==> src/rtl/n_bit_comparator.sv <==
// n_bit_comparator: registered magnitude comparator for two N-bit operands.
// A compare presented with in_valid=1 at a rising edge is reported on the
// one-hot lesser/greater/equal flags, with out_valid=1, right after that edge.
//
// Handshake: in_valid qualifies a and b for exactly the edge it is high at.
// There is no ready; the block accepts one compare every cycle. out_valid is
// high for the single cycle following each accepted compare. The flags keep
// the last result while out_valid is low.
//
// Optional feature macro: N_BIT_COMPARATOR_STATS_EN.
// When it is defined the block gains stats_clr and three 16-bit saturating
// result counters (lt_count, gt_count, eq_count).
module n_bit_comparator #(
  parameter int N      = 9,
  parameter int SIGNED = 0
) (
  input  logic         clk,
  input  logic         rst_n,
  input  logic         in_valid,
  input  logic [N-1:0] a,
  input  logic [N-1:0] b,
`ifdef N_BIT_COMPARATOR_STATS_EN
  input  logic         stats_clr,
  output logic [15:0]  lt_count,
  output logic [15:0]  gt_count,
  output logic [15:0]  eq_count,
`endif
  output logic         out_valid,
  output logic         lesser,
  output logic         greater,
  output logic         equal
);

  // Inverting the sign bit maps two's-complement order onto unsigned order,
  // so one unsigned comparator serves both modes.
  logic [N-1:0] sign_flip;
  logic [N-1:0] a_key;
  logic [N-1:0] b_key;
  logic         lt_c;
  logic         gt_c;
  logic         eq_c;

  // Combinational compare of the current operands.
  always_comb begin
    sign_flip        = '0;
    sign_flip[N-1]   = (SIGNED != 0);
    a_key            = a ^ sign_flip;
    b_key            = b ^ sign_flip;
    lt_c             = (a_key < b_key);
    gt_c             = (a_key > b_key);
    eq_c             = (a == b);
  end

  logic out_valid_q, out_valid_d;
  logic lesser_q,    lesser_d;
  logic greater_q,   greater_d;
  logic equal_q,     equal_d;

  // Next-state for the flags: load on a valid compare, otherwise hold.
  // Operand values are never looked at unless in_valid is high.
  always_comb begin
    out_valid_d = in_valid;
    lesser_d    = lesser_q;
    greater_d   = greater_q;
    equal_d     = equal_q;
    if (in_valid) begin
      lesser_d  = lt_c;
      greater_d = gt_c;
      equal_d   = eq_c;
    end
  end

  // Flag registers; reset discards any in-flight result.
  always_ff @(posedge clk or negedge rst_n) begin
    if (!rst_n) begin
      out_valid_q <= 1'b0;
      lesser_q    <= 1'b0;
      greater_q   <= 1'b0;
      equal_q     <= 1'b0;
    end else begin
      out_valid_q <= out_valid_d;
      lesser_q    <= lesser_d;
      greater_q   <= greater_d;
      equal_q     <= equal_d;
    end
  end

  assign out_valid = out_valid_q;
  assign lesser    = lesser_q;
  assign greater   = greater_q;
  assign equal     = equal_q;

`ifdef N_BIT_COMPARATOR_STATS_EN
  localparam logic [15:0] CNT_MAX = 16'hFFFF;

  logic [15:0] lt_count_q, lt_count_d;
  logic [15:0] gt_count_q, gt_count_d;
  logic [15:0] eq_count_q, eq_count_d;

  // Counter next-state: clear has priority, increments saturate at all-ones.
  always_comb begin
    lt_count_d = lt_count_q;
    gt_count_d = gt_count_q;
    eq_count_d = eq_count_q;
    if (stats_clr) begin
      lt_count_d = '0;
      gt_count_d = '0;
      eq_count_d = '0;
    end else if (in_valid) begin
      if (lt_c && (lt_count_q != CNT_MAX)) lt_count_d = lt_count_q + 16'd1;
      if (gt_c && (gt_count_q != CNT_MAX)) gt_count_d = gt_count_q + 16'd1;
      if (eq_c && (eq_count_q != CNT_MAX)) eq_count_d = eq_count_q + 16'd1;
    end
  end

  // Counter registers, updated on the same edge as the flags.
  always_ff @(posedge clk or negedge rst_n) begin
    if (!rst_n) begin
      lt_count_q <= '0;
      gt_count_q <= '0;
      eq_count_q <= '0;
    end else begin
      lt_count_q <= lt_count_d;
      gt_count_q <= gt_count_d;
      eq_count_q <= eq_count_d;
    end
  end

  assign lt_count = lt_count_q;
  assign gt_count = gt_count_q;
  assign eq_count = eq_count_q;
`endif

endmodule

==> config.mk <==
export PLATFORM = asap7
export DESIGN_NAME = n_bit_comparator
export DESIGN_NICKNAME = d
export VERILOG_FILES = /design/src/rtl/n_bit_comparator.sv
export SDC_FILE = /design/constraint.sdc
export NUM_CORES = 1
export LEC_CHECK = 0
export ABC_AREA = 1
export BUFFER_PORTS_ARGS = -buffer_cell BUFx2_ASAP7_75t_R
export CORE_UTILIZATION = 45
export CORNER = WC
export DETAILED_ROUTE_END_ITERATION = 10
export PLACE_DENSITY = 0.76
export SLEW_MARGIN = 20
export SYNTH_ARGS = -nofsm -noshare
export SYNTH_HDL_FRONTEND = slang
export SYNTH_SLANG_ARGS = --single-unit
export TNS_END_PERCENT = 5
==> constraint.sdc <==
# times in ps, capacitances in fF
create_clock -name clk -period 220 [get_ports clk]
set_input_delay 33 -clock clk [delete_from_list [all_inputs] [get_ports clk]]
set_output_delay 33 -clock clk [all_outputs]
set_load 2 [all_outputs]
==> results of run 1 <==
-- cell usage after synthesis --
master / count
AND2x2_ASAP7_75t_R: 2
AND2x4_ASAP7_75t_R: 1
AOI21x1_ASAP7_75t_R: 8
DFFASRHQNx1_ASAP7_75t_R: 4
INVx1_ASAP7_75t_R: 19
INVx2_ASAP7_75t_R: 1
NAND2x1_ASAP7_75t_R: 11
NAND2x2_ASAP7_75t_R: 2
NAND3x1_ASAP7_75t_R: 1
NOR2x1_ASAP7_75t_R: 9
NOR2x2_ASAP7_75t_R: 1
NOR3x2_ASAP7_75t_R: 1
OAI21x1_ASAP7_75t_R: 6
OR2x2_ASAP7_75t_R: 2
TIEHIx1_ASAP7_75t_R: 1
XNOR2x1_ASAP7_75t_R: 3
XNOR2x2_ASAP7_75t_R: 3
XOR2x2_ASAP7_75t_R: 4
-- cells by family after synthesis --
family	Yosys count	share of synthesized area, %
AOI/OAI and AO/OA	14	18.42
xor gates and xnor gates	10	18.59
buffers and inverters	20	10.03
and+or+nand+nor	30	35.36
DFF	4	17.11
other	1	0.4934
-- power breakdown --
part | switching (mW) | leakage, nW | internal (mW)
clock network | 0.00672 | 2.83 | 0.0107
logic | 0.0227 | 125 | 0.0238
registers | 0.000564 | 9.77 | 0.0157
total | 0.0300 | 137 | 0.0501
-- state kept, by name (all words and copies together) (netlist names) --
signal,cells
equal,1
greater,1
lesser,1
out_valid,1
-- metal layers --
metal / vias to the layer above / track usage, % / part of all wire, %
M7: - / 0 / 0
M2: 337 / 7.748 / 29
M4: 18 / 2.828 / 8.2
M3: 30 / 11.33 / 56
M5: 0 / 2.174 / 5.4
M6: 0 / 0 / 0
M1: 307 / - / -
-- what timing repair did --
| item | CTS | global route |
|---|---|---|
| setup buffers | 4 | 0 |
| pin swaps | 10 | 7 |
| endpoints found under the setup margin | 5 | 7 |
| gates resized for setup | 17 | 4 |
| endpoints found under the hold margin | 5 | 0 |
| hold buffers | 3 | 0 |
-- area by class of cell --
| cell class | instances | area [µm²] |
|---|---|---|
| Multi-Input combinational cell | 54 | 6.605 |
| Fill cell | 106 | 5.263 |
| Timing Repair Buffer | 37 | 3.295 |
| Sequential cell | 4 | 1.516 |
| Tap cell | 32 | 0.9331 |
| Inverter | 20 | 0.8894 |
| Clock buffer | 3 | 0.2187 |
| Tie cell | 4 | 0.1750 |
-- path summary, 6_finish.rpt --
kind | end | slack [ps] | cells past startpoint
min | greater | 20 | 3
max | lesser | -4 | 8
min reg2reg | greater | 104 | 2
max reg2reg | equal | 5 | 4
max in group asynchronous | out_valid | 183 | 3
min in group clk | out_valid | 26 | 2
-- worst max-delay path, cell delays in order --
cell,delay [ps]
BUFx12f_ASAP7_75t_R,16
XNOR2x2_ASAP7_75t_R,55
NAND2x2_ASAP7_75t_R,21
NOR2x2_ASAP7_75t_R,26
BUFx3_ASAP7_75t_R,33
AOI21x1_ASAP7_75t_R,18
NAND2x1_ASAP7_75t_R,17
AOI21x1_ASAP7_75t_R,19
-- placed cells by master (no fill, tap or decap) --
| master | netlist | routed |
|---|---|---|
| AND2x2_ASAP7_75t_R | 2 | 2 |
| AND2x4_ASAP7_75t_R | 1 | 1 |
| AOI21x1_ASAP7_75t_R | 8 | 8 |
| BUFx12f_ASAP7_75t_R | 0 | 2 |
| BUFx2_ASAP7_75t_R | 0 | 25 |
| BUFx3_ASAP7_75t_R | 0 | 12 |
| BUFx4f_ASAP7_75t_R | 0 | 1 |
| DFFASRHQNx1_ASAP7_75t_R | 4 | 4 |
| INVx1_ASAP7_75t_R | 19 | 19 |
| INVx2_ASAP7_75t_R | 1 | 1 |
| NAND2x1_ASAP7_75t_R | 11 | 11 |
| NAND2x2_ASAP7_75t_R | 2 | 2 |
| NAND3x2_ASAP7_75t_R | 0 | 1 |
| NOR2x1_ASAP7_75t_R | 9 | 8 |
| NOR2x2_ASAP7_75t_R | 1 | 2 |
| NOR3x2_ASAP7_75t_R | 1 | 1 |
| OAI21x1_ASAP7_75t_R | 6 | 6 |
| OR2x2_ASAP7_75t_R | 2 | 2 |
| TIEHIx1_ASAP7_75t_R | 1 | 4 |
| XNOR2x1_ASAP7_75t_R | 3 | 3 |
| XNOR2x2_ASAP7_75t_R | 3 | 3 |
| XOR2x2_ASAP7_75t_R | 4 | 4 |
-- stage by stage --
stage	TNS (ps)	utilization, %	area (µm²)	power, mW
after floorplan	-41.82	-	8.996	0.04410
after global placement	-144.9	64.27	12.15	0.05635
after detailed placement	-159.4	64.27	12.15	0.05697
after CTS	-3.458	71.14	13.44	0.07965
after global routing	-47.69	72.15	13.63	0.08357
final	-6.003	72.15	13.63	0.08027
==> flow_metrics.tcl, run 1 <==
set metrics [dict create \
    result_of_the_run "finished, violations left" \
    violated_checks "setup timing" \
    grt_start_max_net_pins 7 \
    clk_latency_ps 51 \
    cts.sinks 4 \
    route.detailed.vias_per_inst 4.494 \
    vias_in_the_first_global_route 763 \
    post_synth_num_cell_types 18 \
    hold_path_class "input port to asynchronous set/reset pin" \
    synth_top_cell_by_area "DFFASRHQNx1_ASAP7_75t_R" \
    startpoint "a[5]" \
    path_clk_slew_ps 15 \
    clockRootBuffer "BUFx2_ASAP7_75t_R" \
    max_freq_ghz 4.458 \
    timing.final.max_slew_violations 0 \
    power.density_nw_per_um2 5888 \
    unrepaired_setup_endpoints_after_global_routing "yes" \
    cts_buffer_depth 2 \
    critPathLaunchType "input port" \
    cts_tree "done" \
    die_h_um 6.438 \
    timing.hold.ws_ps 20.49 \
    synth_area_um2 8.865 \
    path_max_fanout 3 \
    clock_skew_ps 0 \
    gpl.final_weighted_congestion 0.4605 \
    timing.max_slew.rel_slack_pct 84.99 \
    num_rows 16 \
    fp.dieArea_um2 41.45 \
    timing.final.hold_violations 0 \
    dp_worst_setup_slack_ps -56.96 \
    detail_route.wl_per_cell_um 0.9545 \
    ys_seq_elements 4 \
    report.final.setup_viol 2 \
    synth_area_per_cell_um2 0.1122 \
    leakage_nw 137.4 \
    synth_top_cells_by_area "DFFASRHQNx1_ASAP7_75t_R, NAND2x1_ASAP7_75t_R, AOI21x1_ASAP7_75t_R" \
    ir_drop_mv 2.772 \
    maxCapViolCount 0 \
    timing.final.ws_setup_ps -4.312 \
    detailroute.via_count 692 \
    worst_max_slew_pin_slew_ps 48.03 \
    timing.final.crit_period_ps 224.3 \
    critPathArrivalTime_ps 240 \
    sum_of_routed_wire_segments_on_m2_um 43 \
    wl_m3_um 83 \
    num_antenna_cells 0 \
    timing_worst_setup_path_type "input port to flop" \
    yosysSeqAreaShare_pct 17.11 \
    wirelength_um 147 \
    post-route-period-util_pct 102.0 \
    fp.coreArea_um2 18.90 \
    grt_pass1_wl_um 269 \
    portBuffers 24 \
    worstPathRequired_ps 236 \
    tritoncts_buffer_count 3 \
    global_route.usage.total_pct 4.955 \
    post-place-cells 144 \
    grt.overflow.total 0 \
    design.portCount 25 \
    synthesis.yosys.warnings 1 \
    yosysTopAreaCellShare_pct 17.11 \
    drc_errors 0 \
    m4WireLength_um 12 \
    htree_num_levels 1 \
    post-dp-hpwl_um 128.1 \
    synthesized_instance_count 79 \
    timing.critical_path.to_type "flop" \
    floorplan.initialDensity_pct 46.91 \
    post_route_cells_drive_above_1_share_pct 48.36 \
    die_width_um 6.438 \
    finish.net_count 145 \
    detail_route.iter0.violations 1 \
    layout-area-overhead-vs-synth_pct 53.78 \
    drt_pass1_iterations 2 \
    timing.rr.start "equal" \
    finalNonFillerCells 154 \
    final_antenna_net_count 0 \
]
No activity file was read; power rests on OpenSTA's default activity.
==> run 2: changes to the inputs <==
BUFFER_PORTS_ARGS = not set   (was -buffer_cell BUFx2_ASAP7_75t_R)
CORE_UTILIZATION = 55   (was 45)
DONT_BUFFER_PORTS = 1   (was not set)
==> flow_metrics.tcl, run 2 (synthesized netlist as in run 1, its figures left out) <==
set metrics [dict create \
    result_of_the_run "finished, violations left" \
    violated_checks "setup timing" \
    timing.final.hold_violations 0 \
    die_width_um 6.014 \
    critPathLaunchType "flop" \
    clock_skew_ps 0 \
    critical_path_depth 2 \
    num_rows 14 \
    grt_pass1_wl_um 237 \
    timing.final.crit_period_ps 223.6 \
    clockRootBuffer "BUFx2_ASAP7_75t_R" \
    clk_latency_ps 49 \
    timing.final.max_slew_violations 0 \
    worst_reg2reg_endpoint "equal" \
    timing.hold.worst.start "b[0]" \
    report.final.setup_viol 3 \
    final_cell_mix "INVx1_ASAP7_75t_R, NAND2x1_ASAP7_75t_R, BUFx2_ASAP7_75t_R" \
    utilization_pct 72.50 \
    detail_route.iter0.violations 4 \
    net_switching_power_uw 24.59 \
    num_antenna_cells 0 \
    cell_internal_pwr_uw 42.19 \
    vias_in_the_first_global_route 672 \
    ir_drop_mv 2.471 \
    grt_start_max_net_pins 6 \
    cts.sinks 4 \
    cts_tree "done" \
    worst_max_slew_pin_slew_ps 53.46 \
    leakage_nw 94.10 \
    fp.dieArea_um2 36.17 \
    post-place-cells 113 \
    totalNegativeSetupSlack_ps -6.600 \
    cpPeakStageDelay_ps 84 \
    unrepaired_setup_endpoints_after_global_routing "yes" \
    finish.net_count 118 \
    pwr-share-seq_pct 24.5 \
    max_freq_ghz 4.472 \
    hold_depth 3 \
    multiInputGateArea_um2 6.415 \
    design.portCount 25 \
    wirelength_um 132 \
    post-dp-hpwl_um 116.2 \
    floorplan.initialDensity_pct 59.49 \
    ff_latch_area_um2 1.516 \
    timing.reg2reg.worst_path_depth 4 \
    timing.hold.ws_ps 9.389 \
    detailroute.via_count 596 \
    worst_r2r_setup_slack_ps -0.4 \
    route.detailed.vias_per_inst 4.846 \
    finalNonFillerCells 123 \
    timing.critical_path.to_type "primary output" \
    drt_pass1_iterations 2 \
    portBuffers 0 \
    switching_share_pct 36.77 \
    timing.rr.start "equal" \
    post-route-period-util_pct 101.6 \
    post_route_cells_drive_above_1_share_pct 31.58 \
    grt.overflow.total 0 \
    tritoncts_buffer_count 3 \
    power.combinational.fraction_pct 49.9 \
    worstPathRequired_ps 187 \
    timing.max_slew.rel_slack_pct 83.29 \
    detail_route.wl_per_cell_um 1.073 \
    critPathArrivalTime_ps 191 \
    hold_path_class "input port to flop" \
    timing_worst_setup_path_type "flop to primary output" \
    number_of_buffer_and_inverter_instances_along_the_worst_setup_path 2 \
    fp.coreArea_um2 14.90 \
    p_clk_share_pct 25.6 \
    maxCapViolCount 0 \
    cp_slowest_cell "DFFASRHQNx1_ASAP7_75t_R" \
    timing.final.ws_setup_ps -3.626 \
    layout-area-overhead-vs-synth_pct 21.87 \
    mostFrequentLayoutCell "INVx1_ASAP7_75t_R" \
    path_clk_slew_ps 15 \
    gpl.final_weighted_congestion 0.4774 \
    drc_errors 0 \
    total_power_uw 66.88 \
    die_h_um 6.014 \
    cts_buffer_depth 2 \
    global_route.usage.total_pct 5.171 \
    crit_chain "INVx1 > BUFx3" \
    power.density_nw_per_um2 6191 \
    filler_cell_count 88 \
    path_max_fanout 2 \
    worst_path_dominant_cell_family "flip-flops" \
    final_antenna_net_count 0 \
    min_to "greater" \
    htree_num_levels 1 \
]
## run 2: cell types whose count changed in the layout (fill, tap and decap cells not counted), sizes merged
cell	change
BUF	-27
## run 2: cell type report
type | count | share of cell area (%)
Inverter | 20 | 8.232
Multi-Input combinational cell | 54 | 59.38
Tap cell | 28 | 7.557
Clock buffer | 3 | 2.024
Sequential cell | 4 | 14.04
Timing Repair Buffer | 10 | 7.152
Tie cell | 4 | 1.619
## run 2: repair_timing
item                                    4_1_cts  5_1_grt
resized for setup                             2        0
setup buffers                                 1        1
endpoints found under the hold margin         8        0
endpoints found under the setup margin        2        2
pin swaps                                     0        0
hold buffers                                  5        0
## run 2: worst max path at each step
stage / slack (ps) / endpoint / startpoint
after detailed placement: -27 / greater / b[5]
after global routing: -10 / lesser / lesser
after CTS: -2 / lesser / lesser
final: -4 / equal / equal
after global placement: -23 / greater / b[5]
after floorplan: -19 / greater / b[5]
## run 2: worst reg2reg max path: stages (launching register included)
cell and delay (ps):
DFFASRHQNx1_ASAP7_75t_R 84, INVx1_ASAP7_75t_R 25, BUFx3_ASAP7_75t_R 29, OR2x2_ASAP7_75t_R 27, AND2x4_ASAP7_75t_R 26
## run 2: power by group through the flow
stage | Combinational, mW | Clock (mW) | Sequential (mW)
finish | 0.0334 | 0.0171 | 0.0164
global route | 0.0353 | 0.0181 | 0.0164
CTS | 0.0331 | 0.0171 | 0.0164
detailed placement | 0.0303 | 0 | 0.0166
global placement | 0.0300 | 0 | 0.0165
floorplan | 0.0277 | 0 | 0.0164
## run 2: layer usage
layer / vias up / share of wire, % / wire length, µm / track usage (%)
M7: - / 0 / 0 / 0
M1: 256 / - / - / -
M3: 33 / 48 / 64 / 11.06
M5: 0 / 13 / 17 / 3.970
M6: 0 / 0 / 0 / 0
M4: 15 / 12 / 16 / 3.016
M2: 292 / 26 / 34 / 7.356
## run 2: per-stage QoR
step | setup slack [ps] | cell area, µm²
after floorplan | -18.81 | 8.996
after global placement | -22.55 | 10.03
after detailed placement | -27.07 | 10.03
after CTS | -1.675 | 10.72
after global routing | -10.18 | 10.80
final | -3.626 | 10.80
==> run 3: changes to the inputs <==
ABC_AREA = not set   (was 1)
BUFFER_PORTS_ARGS = -buffer_cell BUFx2_ASAP7_75t_R   (was not set)
CORE_AREA = 1 1 5.1 5.3   (was not set)
CORE_UTILIZATION = not set   (was 55)
DIE_AREA = 0 0 6.1 6.3   (was not set)
DONT_BUFFER_PORTS = not set   (was 1)
PLACE_DENSITY = 0.71   (was 0.76)
==> flow_metrics.tcl, run 3 <==
set metrics [dict create \
    power.density_nw_per_um2 5627 \
    sum_of_routed_wire_segments_on_m2_um 38 \
    most_frequent_cell_after_synthesis "INVx1_ASAP7_75t_R" \
    switching_share_pct 28.97 \
    totalNegativeSetupSlack_ps -87.49 \
    post-route-period-util_pct 120.1 \
    ys_top_cells_by_count "INVx1_ASAP7_75t_R, XNOR2x1_ASAP7_75t_R, DFFASRHQNx1_ASAP7_75t_R, OA211x2_ASAP7_75t_R, AO21x1_ASAP7_75t_R" \
    synth_top_cells_by_area "DFFASRHQNx1_ASAP7_75t_R, XNOR2x1_ASAP7_75t_R, INVx1_ASAP7_75t_R" \
    post_synth_num_cell_types 21 \
    path_max_fanout 2 \
    global_route.usage.total_pct 4.719 \
    drc_errors 0 \
    grt.overflow.total 0 \
    critPathArrivalTime_ps 304 \
    max_freq_ghz 3.785 \
    design.portCount 25 \
    worstPathRequired_ps 259 \
    route.detailed.vias_per_inst 4.560 \
    cell_internal_pwr_uw 45.51 \
    hold_path_class "input port to asynchronous set/reset pin" \
    power.combinational.fraction_pct 49.8 \
    fp.dieArea_um2 38.43 \
    result_of_the_run "finished, violations left" \
    report.final.setup_viol 5 \
    finish.net_count 118 \
    post-cts-setup-buffer-count 0 \
    tritoncts_buffer_count 3 \
    fp.coreArea_um2 16.40 \
    clock_skew_ps 0 \
    drt_pass1_iterations 1 \
    synthesis.yosys.warnings 1 \
    synth_area_um2 6.240 \
    synthesized_instance_count 51 \
    ys_seq_elements 4 \
    clk_latency_ps 50 \
    htree_num_levels 1 \
    share_of_async_settable_or_async_resettable_flops_after_synthesis_pct 100.0 \
    detail_route.wl_per_cell_um 1.032 \
    timing_worst_setup_path_type "input port to flop" \
    post-dp-hpwl_um 115 \
    yosysSeqAreaShare_pct 24.30 \
    detailroute.via_count 570 \
    timing.final.crit_period_ps 264.2 \
    final_cell_mix "BUFx2_ASAP7_75t_R, INVx1_ASAP7_75t_R, BUFx3_ASAP7_75t_R" \
    ir_drop_mv 1.602 \
    grt_start_max_net_pins 5 \
    num_antenna_cells 0 \
    floorplan.initialDensity_pct 38.04 \
    timing.max_slew.rel_slack_pct 85.37 \
    timing.final.ws_setup_ps -44.18 \
    synth_top_cell_by_area "DFFASRHQNx1_ASAP7_75t_R" \
    num_rows 15 \
    dp_worst_setup_slack_ps -108.4 \
    die_width_um 6.100 \
    wirelength_um 129 \
    path_clk_slew_ps 15 \
    post_route_cells_drive_above_1_share_pct 54.74 \
    timing.final.hold_violations 0 \
    critPathLaunchType "input port" \
    wl_m3_um 59 \
    unrepaired_setup_endpoints_after_global_routing "yes" \
    p_clk_share_pct 26.6 \
    leakage_nw 127.0 \
    worst_max_slew_pin_slew_ps 46.83 \
    grt_pass1_wl_um 226 \
    postSynth.topFlopCell "DFFASRHQNx1_ASAP7_75t_R" \
    yosysTopAreaCellShare_pct 24.30 \
    portBuffers 24 \
    net_switching_power_uw 18.61 \
    layout-area-overhead-vs-synth_pct 82.95 \
    synth_area_per_cell_um2 0.1224 \
    timing.final.max_slew_violations 0 \
    timing.hold.ws_ps 19.99 \
    timing.critical_path.to_type "flop" \
    uppermost_layer_routed "M5" \
    mostFrequentLayoutCell "BUFx2_ASAP7_75t_R" \
    vias_in_the_first_global_route 644 \
    violated_checks "setup timing" \
    utilization_pct 69.60 \
    clockRootBuffer "BUFx2_ASAP7_75t_R" \
    maxCapViolCount 0 \
    pwr-share-seq_pct 23.5 \
    cts_buffer_depth 2 \
    m4WireLength_um 19 \
    detail_route.iter0.violations 0 \
    cts.sinks 4 \
    final_antenna_net_count 0 \
    total_power_uw 64.24 \
    gpl.final_weighted_congestion 0.4877 \
    cts_tree "done" \
    die_h_um 6.300 \
]
run 3: cell type report:
cell class / instances / area (µm²)
Clock buffer: 3 / 0.2187
Fill cell: 93 / 4.986
Inverter: 16 / 0.6998
Multi-Input combinational cell: 28 / 3.762
Sequential cell: 4 / 1.516
Tap cell: 30 / 0.8748
Tie cell: 4 / 0.1750
Timing Repair Buffer: 40 / 4.170
run 3: layer usage:
layer,vias to the layer above,track usage [%]
M1,244,-
M2,281,7.320
M3,32,8.869
M4,13,3.096
M5,0,4.135
M6,0,0
M7,-,0
run 3: worst max-delay path, cell delays in order:
cell and delay (ps):
BUFx12f_ASAP7_75t_R 20, XNOR2x1_ASAP7_75t_R 26, OA211x2_ASAP7_75t_R 56, OA211x2_ASAP7_75t_R 57, AO221x1_ASAP7_75t_R 54, OA211x2_ASAP7_75t_R 57
run 3: path summary, 6_finish.rpt:
path                                from        end  slack [ps]  depth (start not counted)
worst max register to register   greater    greater          43                          2
max in group asynchronous          rst_n  out_valid         183                          3
min in group clk                in_valid  out_valid          20                          2
worst max-delay path                a[7]    greater         -44                          6
worst min-delay path               rst_n     lesser          20                          3
worst min register to register    lesser     lesser          83                          1
run 3: metrics by stage:
step | cells | area (µm²)
finish | 125 | 11.42
global route | 125 | 11.42
CTS | 125 | 10.80
detailed placement | 120 | 9.827
global placement | 120 | 9.827
floorplan | 54 | 6.371
run 3: kinds of logic after synthesis:
| kind of cell | after synthesis | synth area share, % |
|---|---|---|
| AO/OA/AOI/OAI | 17 | 36.68 |
| AND/OR/NAND/NOR | 6 | 9.579 |
| buffers and inverters | 18 | 14.72 |
| flip-flops | 4 | 24.30 |
| XOR/XNOR | 5 | 14.02 |
| other | 1 | 0.7009 |
run 3: timing repair:
item                                    in CTS  in global routing
hold buffers                                 2                  0
endpoints found under the hold margin        4                  0
pin swaps                                   10                  9
endpoints found under the setup margin       6                  7
resized for setup                           20                 13
run 3: power groups by stage:
stage | clock (mW) | combinational (mW) | sequential [mW]
3_3_place_gp | 0 | 0.0261 | 0.0153
4_1_cts | 0.0174 | 0.0297 | 0.0151
2_1_floorplan | 0 | 0.0146 | 0.0153
6_report | 0.0171 | 0.0320 | 0.0151
5_1_grt | 0.0183 | 0.0336 | 0.0152
3_5_place_dp | 0 | 0.0264 | 0.0153
